===== config.mk =====
export PLATFORM = asap7
export DESIGN_NAME = ptvm_change_dispenser
export DESIGN_NICKNAME = d
export VERILOG_FILES = /design/src/rtl/ptvm_pkg.sv /design/src/rtl/ptvm_pulse_timer.sv /design/src/rtl/ptvm_change_dispenser.sv
export SDC_FILE = /design/constraint.sdc
export NUM_CORES = 1
export LEC_CHECK = 0
export BUFFER_PORTS_ARGS = -buffer_cell BUFx2_ASAP7_75t_R
export CORE_MARGIN = 1.5
export CORE_UTILIZATION = 35
export CORNER = BC
export DETAILED_ROUTE_END_ITERATION = 7
export GPL_TIMING_DRIVEN = 0
export HOLD_SLACK_MARGIN = 2.0
export MAX_ROUTING_LAYER = M5
export SYNTH_ARGS = -nofsm -noshare
export SYNTH_HDL_FRONTEND = slang
export SYNTH_SLANG_ARGS = --single-unit

===== constraint.sdc =====
# times in ps, capacitances in fF
create_clock -name clock -period 535 [get_ports clock]
set_clock_uncertainty 15 [all_clocks]
set_input_delay 26.75 -clock clock [delete_from_list [all_inputs] [get_ports clock]]
set_output_delay 26.75 -clock clock [all_outputs]
set_load 1 [all_outputs]

===== src/rtl/ptvm_pkg.sv =====
// ptvm_pkg: shared coin codes, change limits and dispenser state encoding
package ptvm_pkg;
  localparam logic [2:0] NICKEL      = 3'b001;
  localparam logic [2:0] DIME        = 3'b010;
  localparam logic [2:0] NICKEL_DIME = 3'b011;
  localparam logic [2:0] DIME_DIME   = 3'b100;
  localparam logic [2:0] QUARTER     = 3'b101;
  localparam logic [2:0] MAX_CHANGE  = 3'd4;
  typedef enum logic [2:0] {IDLE, SELECT, PULSE, GAP, DONE} disp_state_t;
endpackage


===== src/rtl/ptvm_pulse_timer.sv =====
// ptvm_pulse_timer: loadable down-counter timing solenoid pulses and gaps
module ptvm_pulse_timer #(
  parameter int W = 4
) (
  input  logic         clock,
  input  logic         reset,
  input  logic         load,
  input  logic [W-1:0] load_value,
  output logic         expired
);
  logic [W-1:0] cnt;
  always_ff @(posedge clock)
    if (reset) cnt <= '0;
    else cnt <= load ? load_value : (cnt != '0 ? cnt - 1'b1 : cnt);
  assign expired = cnt == '0;
endmodule


===== src/rtl/ptvm_change_dispenser.sv =====
// ptvm_change_dispenser: pays change one coin at a time from nickel/dime tubes
module ptvm_change_dispenser
  import ptvm_pkg::*;
#(
  parameter int PULSE_CYCLES = 4,
  parameter int GAP_CYCLES   = 2,
  parameter int CNT_W        = 4,
  parameter int TUBE_MAX     = 15,
  parameter int INIT_NICKELS = 8,
  parameter int INIT_DIMES   = 8
) (
  input  logic             clock,
  input  logic             reset,
  input  logic             chg_valid,
  input  logic [2:0]       chg_code,
  output logic             chg_ready,
  input  logic             load_nickel,
  input  logic             load_dime,
  output logic             nickel_sol,
  output logic             dime_sol,
  output logic             busy,
  output logic             done,
  output logic             short_fault,
  output logic [2:0]       remaining,
  output logic [CNT_W-1:0] nickel_cnt,
  output logic [CNT_W-1:0] dime_cnt,
  output logic             exact_change_only
);
  localparam int TW = $clog2((PULSE_CYCLES > GAP_CYCLES ? PULSE_CYCLES : GAP_CYCLES) + 1);
  localparam int SW = CNT_W + 2;
  disp_state_t state, state_n;
  logic [2:0] rem, rem_n, coin, coin_n;
  logic n_dec, d_dec, t_load, expired;
  logic [TW-1:0] t_val;
  logic [SW-1:0] value;
  ptvm_pulse_timer #(.W(TW)) u_timer (
    .clock(clock), .reset(reset), .load(t_load), .load_value(t_val), .expired(expired)
  );
  always_ff @(posedge clock)
    if (reset) begin
      state      <= IDLE;
      rem        <= '0;
      coin       <= '0;
      nickel_cnt <= CNT_W'(INIT_NICKELS);
      dime_cnt   <= CNT_W'(INIT_DIMES);
    end else begin
      state      <= state_n;
      rem        <= rem_n;
      coin       <= coin_n;
      nickel_cnt <= (load_nickel && !n_dec && nickel_cnt != CNT_W'(TUBE_MAX)) ? nickel_cnt + 1'b1 :
                    (n_dec && !load_nickel) ? nickel_cnt - 1'b1 : nickel_cnt;
      dime_cnt   <= (load_dime && !d_dec && dime_cnt != CNT_W'(TUBE_MAX)) ? dime_cnt + 1'b1 :
                    (d_dec && !load_dime) ? dime_cnt - 1'b1 : dime_cnt;
    end
  always_comb begin
    state_n = state;
    rem_n   = rem;
    coin_n  = coin;
    n_dec   = 1'b0;
    d_dec   = 1'b0;
    t_load  = 1'b0;
    t_val   = '0;
    case (state)
      IDLE: if (chg_valid) begin
        rem_n   = chg_code;
        state_n = chg_code > MAX_CHANGE ? DONE : SELECT;
      end
      SELECT: if (rem == 3'd0) state_n = DONE;
      else if (rem >= 3'd2 && dime_cnt != '0) begin
        coin_n  = DIME;
        rem_n   = rem - 3'd2;
        d_dec   = 1'b1;
        t_load  = 1'b1;
        t_val   = TW'(PULSE_CYCLES - 1);
        state_n = PULSE;
      end else if (nickel_cnt != '0) begin
        coin_n  = NICKEL;
        rem_n   = rem - 3'd1;
        n_dec   = 1'b1;
        t_load  = 1'b1;
        t_val   = TW'(PULSE_CYCLES - 1);
        state_n = PULSE;
      end else state_n = DONE;
      PULSE: if (expired) begin
        t_load  = 1'b1;
        t_val   = TW'(GAP_CYCLES - 1);
        state_n = GAP;
      end
      GAP: if (expired) state_n = SELECT;
      DONE: state_n = IDLE;
      default: state_n = IDLE;
    endcase
  end
  // A nonzero residue at DONE always means short pay or an illegal code
  assign chg_ready   = state == IDLE;
  assign busy        = !chg_ready;
  assign done        = state == DONE;
  assign short_fault = done && rem != 3'd0;
  assign remaining   = done ? rem : 3'd0;
  assign nickel_sol  = state == PULSE && coin == NICKEL;
  assign dime_sol    = state == PULSE && coin == DIME;
  assign value       = SW'(nickel_cnt) + (SW'(dime_cnt) << 1);
  assign exact_change_only = nickel_cnt == '0 || value < SW'(MAX_CHANGE);
endmodule


Word-level counts from Yosys, hierarchy flattened
Cells that the tools add are included.

storage, ports and cells
  input bits = 8
  register bits after elaboration = 20

cells by class
  bitwise logic cells = 1
  add/sub/neg operators = 8
  reductions and logical operators = 32
  equal/unequal tests = 13
  magnitude comparators = 3
  multiplexer cells = 38

operator list
  kind                   count
  $mux W3                16
  $mux W4                4
  $pmux W3 S4            1
  $mux W1                11
  $logic_and A1 B1 Y1    10
  $reduce_bool A2 Y1     5
  $eq A3 B2 Y1 const B   3
  $logic_not A3 Y1       3
  $add A4 B1 Y4 const B  2
  $ne A2 B2 Y1 const B   4
  $ne A4 B4 Y1 const B   2
  $reduce_bool A4 Y1     2
  $sub A4 B1 Y4 const B  2
  $add A4 B5 Y6          1
  $eq A3 B1 Y1 const B   2
  $lt A6 B3 Y1 const B   1
  $mux W2                3
  $pmux W3 S2            1
  $reduce_and A3 Y1      2
  $reduce_bool A3 Y1     2
  $sub A3 B1 Y3 const B  2
  $logic_not A1 Y1       5
  $logic_not A4 Y1       1
  $pmux W2 S2            1
  9 further kinds        9

Longest topological paths before layout
Gate-level depths: netlist of the first run.

  depth in word-level cells = 9
  gate-level depth with buffers = 12
  depth with buffers taken out = 11

Hierarchy
Synthesis of the first run repeated with hierarchy kept, for this count alone.

unflattened totals
  cell total of the unflattened synthesis = 170
  area total of the unflattened synthesis = 20.077 sq um

modules (own cells, without submodules)
  module                 times used  area each (sq um)  cells each
  ptvm_change_dispenser  1           17.890             151
  ptvm_pulse_timer       1           2.187              19

Worst setup path before layout of the first run
OpenSTA, ideal clock, no wires.

  path kind = register to register
  from = reg rem[2]
  to = reg dime_cnt[3]
  path slack = 275.7 ps
  stages on the path, launching flop included = 13
  arrival = 229.2 ps
  buffers on the path = 1
  setup time = 15.1 ps
  clock period less this slack = 259.3 ps
  cell sequence = DFFHQNx1 BUFx6f AND2x4 OR4x2 AND2x4 INVx3 FAx1 INVx1 FAx1 INVx1 AND3x1 OR3x1 AO21x1

on the way
  cells in the longest elaborated chain, start to end = 9

RTL lines
  what                                           line                         RTL
  start: declaration                             ptvm_change_dispenser.sv:32  logic [2:0] rem, rem_n, coin, coin_n;
  start signal: assignment                       ptvm_change_dispenser.sv:48  rem <= rem_n;
  $ge A3 B2 Y1                                   ptvm_change_dispenser.sv:69  else if (rem >= 3'd2 && dime_cnt != '0) begin
  $logic_and A1 B1 Y1                            ptvm_change_dispenser.sv:69
  $mux W1                                        ptvm_change_dispenser.sv:69
  $mux W1 (*)                                    ptvm_change_dispenser.sv:68  SELECT: if (rem == 3'd0) state_n = DONE;
  $mux W1 (*)                                    ptvm_change_dispenser.sv:63  case (state)
  $logic_not A1 Y1                               ptvm_change_dispenser.sv:52  dime_cnt <= (load_dime && !d_dec && dime_cnt != CNT_W'(TUBE_MAX)) ? dime_cnt + 1'b1 :
  $logic_and A1 B1 Y1 (2 in series)              ptvm_change_dispenser.sv:52
  $mux W4 or $reduce_bool A2 Y1 (tied branches)  --
  end signal: assignment                         ptvm_change_dispenser.sv:45  dime_cnt <= CNT_W'(INIT_DIMES);
  end signal: assignment                         ptvm_change_dispenser.sv:52
  end: declaration                               ptvm_change_dispenser.sv:26  output logic [CNT_W-1:0] dime_cnt,

Every way passes the cells marked *; elsewhere a longest branch is shown, timed or not.
A chain may end at the register's enable or synchronous reset.

Worst setup path after layout of the first run
Same ends and word-level chain as after synthesis.

==> metrics, run 1 <==
outcome=completed; origin of the critical flop-to-flop path=rem[2]; M4 routed WL=16 um; filler cell count=307; post-synthesis sequential area ratio=27.3%; fmax=3740 MHz; Worst-Skew Late Latency=34 ps; Avg Cell Area, Syn=0.119 um^2; chip height=10.6 um; HP Class=input pin to register; area taken by multi-input logic gates=12.2 um^2; drt total wl=381 um; Post-Syn Area=20.3 um^2; Max-cap violations=0; Initial DRC Count=25; Flop pwr share=28.3%; initial core utilization=36.8%; number of synthesized register bits=19; Longest Clk Path Bufs=2; drt first pass iters=2; Worst Reg2Reg Path Length in Cells=12; setup tns final=0 ps; largest net degree at the start of global routing=11; Gate power share=64.0%; Top Layer Used=M5; Netlist cell types=36; DIE WIDTH=10.6 um; Synth Flop Type=DFFHQNx1; input/output buffers=25; Critical Path AT=279 ps; Peak VDD IR=2230 uV; WL M3=181 um; clk slew on worst S/H paths=25 ps; antenna cells=0; Final Max Tran Viols=0; P per Cell Area=14,500 nW/um^2; row count=27; Syn Inst Count=170; NumNets Final=211; cell internal pwr=0.204 mW; postcts setup bufs=0; share of cells above drive strength 1=40.0%; core footprint=55.1 um^2; Yosys Warn Count=1; CTS H-tree lvls=1; syn_nets=180; io pins=26; synth top area cells=DFFHQNx1 27%, OA21x2 7.0%, NOR2x1 5.6%; global-route wire length before repair=621 um; Required @ worst endpoint=547 ps; grt ovf=0; DRT M2 WL=160 um; Final HPWL DP=301 um; Setup crit start kind=register; crit path max fanout=6; setup violators final=0; Slew Limit Headroom=85.6%; final worst path period need=267 ps; final-report hold violation count=0; CP endpoint=dime_cnt[3]; RSZ-0062 raised after global routing=false; clock network power share=7.7%; register area=5.54 um^2; top cell type's share of synthesized area=27.3%; worst slew pin tran=46.0 ps; fin crit share=50.0%; vias in the first global route=1,435; Die ar.=113 um^2; critical path startpoint=rem[2]; global-route usage over all layers=5.46%; Area growth, synth to finish=18.5%; DR DRC count=0; area leader, netlist=DFFHQNx1; antenna-violating nets left=0; # clock sinks=19; worst reg2reg endpoint=dime_cnt[3]; GPL Wtd Cong=0.561; CTS Buf Count=3; worst setup margin=268 ps; Sw Pwr=0.145 mW; Core Util, Final=43.6%; DR vias=1,489; CTS tree=built; internal reg-to-reg setup slack=268 ps; via-per-instance ratio=5.86; Root Driver=BUFx2; switch share=41.4%; Async S/R FF share, synth=0%; Routed WL per cell=1.50 um; P_leak=15.6 nW; pre-CTS setup slack=267 ps; critical path class=register to register; Hold WS=4.30 ps; Post-CTS Resized=0; CP endpoint kind=register
-- layout by cell type, fill, tap and decap left out, types with 2 or more instances in the layout --
master    instances
OR3x1             6
OR5x1             2
OR4x1             2
AND2x2            5
AO21x1           10
INVx1            24
AND3x1           12
DFFHQNx1         19
BUFx2            33
FAx1              2
NOR2x1           13
BUFx6f            7
AO221x1           2
OR2x2             2
AND2x4            4
OA211x2           6
AO22x1            2
OA21x2           14
AOI21x1           6
NAND2x1           7
AND4x1            2
OAI21x1           3
NOR3x1            3
AND4x2            2
-- power by group through the flow --
stage	Clock [mW]	Sequential (mW)	Combinational (mW)
6_report	0.0269	0.0986	0.223
5_1_grt	0.0288	0.0997	0.235
4_1_cts	0.0275	0.0987	0.225
3_5_place_dp	0	0.101	0.224
3_3_place_gp	0	0.101	0.224
2_1_floorplan	0	0.0993	0.194
-- cells in the mapped netlist, drive strengths merged (2+ instances only) --
library cell  instances
INV                  26
DFFHQN               19
NOR2                 14
OA21                 14
AND3                 13
BUF                  11
AO21                 10
AND2                  9
NAND2                 7
AOI21                 6
OA211                 6
OR3                   6
AND4                  4
NOR3                  3
OAI21                 3
OR4                   3
AO221                 2
AO22                  2
FA                    2
OR2                   2
OR5                   2
-- per-stage QoR --
| stage | total power [mW] | cell area, um^2 | cells |
|---|---|---|---|
| 2_1_floorplan | 0.293 | 20.3 | 170 |
| 3_3_place_gp | 0.326 | 23.7 | 249 |
| 3_5_place_dp | 0.325 | 23.7 | 249 |
| 4_1_cts | 0.351 | 24.0 | 254 |
| 5_1_grt | 0.363 | 24.0 | 254 |
| 6_report | 0.349 | 24.0 | 254 |
-- cell families (layout without fill, tap and decap cells) --
| group | Yosys count | count (layout) | synth area share, % |
|---|---|---|---|
| AOI/OAI and AO/OA | 48 | 48 | 26.6 |
| adders and majority gates | 2 | 2 | 2.01 |
| xor gates and xnor gates | 1 | 1 | 0.791 |
| and+or+nand+nor | 63 | 63 | 30.8 |
| DFF | 19 | 19 | 27.3 |
| buffers and inverters | 37 | 67 | 12.5 |
-- sequential cells by signal, indices dropped and copies added, names as in the netlist --
signal and count:
coin 2, dime_cnt 4, nickel_cnt 4, rem 3, state 3, u_timer.cnt 3
-- worst min-delay path by stage --
stage / slack, ps / to / from / cells after the start
after floorplan: 23 / state[1] / chg_valid / 1
after global placement: 33 / nickel_cnt[2] / nickel_cnt[2] / 2
after detailed placement: 33 / u_timer.cnt[2] / u_timer.cnt[2] / 2
after CTS: 4 / rem[1] / chg_code[1] / 3
after global routing: 3 / rem[1] / chg_code[1] / 3
final: 4 / rem[1] / chg_code[1] / 3
-- final cells by class --
cell class / instances / share of cell area [%]
Inverter: 26 / 4.91
Multi-Input combinational cell: 114 / 50.8
Tap cell: 54 / 6.55
Timing Repair Buffer: 26 / 7.88
Sequential cell: 19 / 23.0
Buffer: 11 / 5.64
Clock buffer: 4 / 1.21
-- per-layer routing --
metal	GRT usage, %	vias to the layer above
M1	-	637
M2	9.27	771
M3	8.21	59
M4	0.577	22
M5	2.35	0
M6	-	0
M7	-	-
-- critical path, stage by stage (launching register included) --
cell	delay, ps
DFFHQNx1	41
BUFx6f	17
AND2x4	16
OR4x2	37
AND2x4	20
INVx3	9
FAx1	13
INVx1	13
FAx1	14
INVx1	13
AND3x1	23
OR3x1	14
AO21x1	13
-- timing repair --
action	CTS	global route
hold buffers	1	0
endpoints found under the hold margin	1	0
endpoints found under the setup margin	0	0
Note: power is estimated with default switching activity, not from simulation.
==> inputs of run 2 (changes only) <==
==> constraint.sdc (replaced) <==
# times in ps, capacitances in fF
create_clock -name clock -period 260 [get_ports clock]
set_clock_uncertainty 15 [all_clocks]
set_input_delay 13 -clock clock [delete_from_list [all_inputs] [get_ports clock]]
set_output_delay 13 -clock clock [all_outputs]
set_load 1 [all_outputs]
==> run 2 against run 1 <==
Compared with the run above:
- first-iteration DRC count is 8.0% lower
- via count is 4.8% higher
- sequential power is 110% higher
- power is 110% higher
- cell area is 5.3% higher
- critical endpoint unchanged
- largest power group unchanged
==> metrics, run 2 (synthesis results as in run 1) <==
chip height=10.6 um (unchanged); initial core utilization=36.8% (unchanged); Critical Path AT=266 ps (was 279 ps); Initial DRC Count=23 (was 25); area taken by multi-input logic gates=12.2 um^2 (unchanged); M2 Use GR=9.56% (was 9.27%); Longest Clk Path Bufs=2 (unchanged); clk slew on worst S/H paths=26 ps (was 25 ps); global-route usage over all layers=5.69% (was 5.46%); commonest non-fill, non-tap cell in the layout=BUFx2 (unchanged); grt ovf=0 (unchanged); drt total wl=397 um (was 381 um); HP Class=input pin to register (unchanged); antenna-violating nets left=0 (unchanged); final-report hold violation count=0 (unchanged); Area growth, synth to finish=24.9% (was 18.5%); Setup crit start kind=register (unchanged); Required @ worst endpoint=274 ps (was 547 ps); drt first pass iters=3 (was 2); GRT busiest layer=M2 (unchanged); Final HPWL DP=301 um (unchanged); Peak VDD IR=4820 uV (was 2230 uV); fmax=3970 MHz (was 3740 MHz); fin cells=271 (was 254); antenna cells=0 (unchanged); Max-cap violations=0 (unchanged); DIE WIDTH=10.6 um (unchanged); CTS H-tree lvls=1 (unchanged); global-route wire length before repair=648 um (was 621 um); input/output buffers=25 (unchanged); fin area=25.3 um^2 (was 24.0 um^2); Root Driver=BUFx2 (unchanged); RSZ-0062 raised after global routing=true (was false); share of cells above drive strength 1=44.7% (was 40.0%); worst slew pin tran=46.4 ps (was 46.0 ps); DR vias=1,561 (was 1,489); setup violators final=0 (unchanged); outcome=completed (unchanged); row count=27 (unchanged); fin crit share=97.0% (was 50.0%); CP endpoint kind=register (unchanged); crit path max fanout=4 (was 6); M3 usage=8.68% (was 8.21%); largest net degree at the start of global routing=11 (unchanged); Worst-Skew Late Latency=34 ps (about the same); total power=0.739 mW (was 0.349 mW); NumNets Final=228 (was 211); Placed Instances=249 (unchanged); core footprint=55.1 um^2 (unchanged); final worst path period need=252 ps (was 267 ps); filler cell count=300 (was 307); Largest regs=dime_cnt (4), nickel_cnt (4) (unchanged); dpl cell area=23.7 um^2 (unchanged); P per Cell Area=29,200 nW/um^2 (was 14,500 nW/um^2); # clock sinks=19 (unchanged); Routed WL per cell=1.46 um (was 1.50 um); most frequent cells in the layout=42 x BUFx2, 24 x INVx1, 19 x DFFHQNx1 (was 33 x BUFx2, 24 x INVx1, 19 x DFFHQNx1); GPL Wtd Cong=0.561 (unchanged); register area=5.54 um^2 (unchanged); Final Max Tran Viols=0 (unchanged); Slew Limit Headroom=85.5% (was 85.6%); M4 Use GR=0.613% (was 0.577%); io pins=26 (unchanged); Die ar.=113 um^2 (unchanged); critical path class=register to register (unchanged); vias in the first global route=1,516 (was 1,435); via-per-instance ratio=5.76 (was 5.86); DR DRC count=0 (unchanged); CTS Buf Count=3 (unchanged); P_leak=16.7 nW (was 15.6 nW); CTS tree=built (unchanged)
run 2: cell types whose count changed in the layout (fill, tap and decap cells not counted), sizes merged:
cell,delta
BUF,+17
run 2: power breakdown:
part           switching, mW  leakage, nW  internal (mW)
clock network         0.0350        0.174         0.0206
registers             0.0334         3.01          0.170
logic                  0.235         13.5          0.245
run 2: layer usage:
layer | vias to the layer above | wire length [um]
M1 | 671 | -
M2 | 795 | 161
M3 | 74 | 190
M4 | 21 | 21
M5 | 0 | 24
M6 | 0 | 0
M7 | - | 0
run 2: final timing paths:
| kind | from | slack [ps] | cells past startpoint | end |
|---|---|---|---|---|
| setup reg to reg | dime_cnt[3] | 8 | 11 | dime_cnt[3] |
| setup / recovery | dime_cnt[3] | 8 | 11 | dime_cnt[3] |
| hold reg to reg | nickel_cnt[2] | 34 | 2 | nickel_cnt[2] |
| hold / removal | load_dime | 6 | 4 | dime_cnt[0] |
run 2: timing repair:
item / in CTS / in global routing
gates resized for setup: 2 / 0
setup endpoints to repair: 1 / 1
hold buffers: 10 / 0
endpoints found under the hold margin: 8 / 0
setup buffers: 6 / 4
pin swaps: 6 / 6
run 2: through the flow:
stage	worst slack [ps]	hold WS [ps]	utilization (%)	setup TNS, ps
2_1_floorplan	0.651	9.08	-	0
3_3_place_gp	-7.66	27.0	43.0	-7.66
3_5_place_dp	-8.19	26.9	43.0	-8.19
4_1_cts	0.479	5.16	45.8	0
5_1_grt	-0.860	5.99	46.0	-0.860
6_report	7.92	5.76	46.0	0
run 2: cell type report:
type / count / share of cell area, %
buffer: 9 / 4.32
clock buffer: 4 / 1.15
timing repair buffer: 45 / 13.5
inverter: 26 / 4.72
multi-input combinational: 114 / 48.2
tap: 54 / 6.22
sequential: 19 / 21.9
run 2: critical path: stages (launching register included):
cell and delay [ps]:
DFFHQNx1 46, AND4x2 21, OR4x2 37, AND2x4 20, INVx4 6, FAx1 12
INVx1 13, FAx1 14, INVx1 13, AND3x1 23, OR3x1 12, AO21x1 13
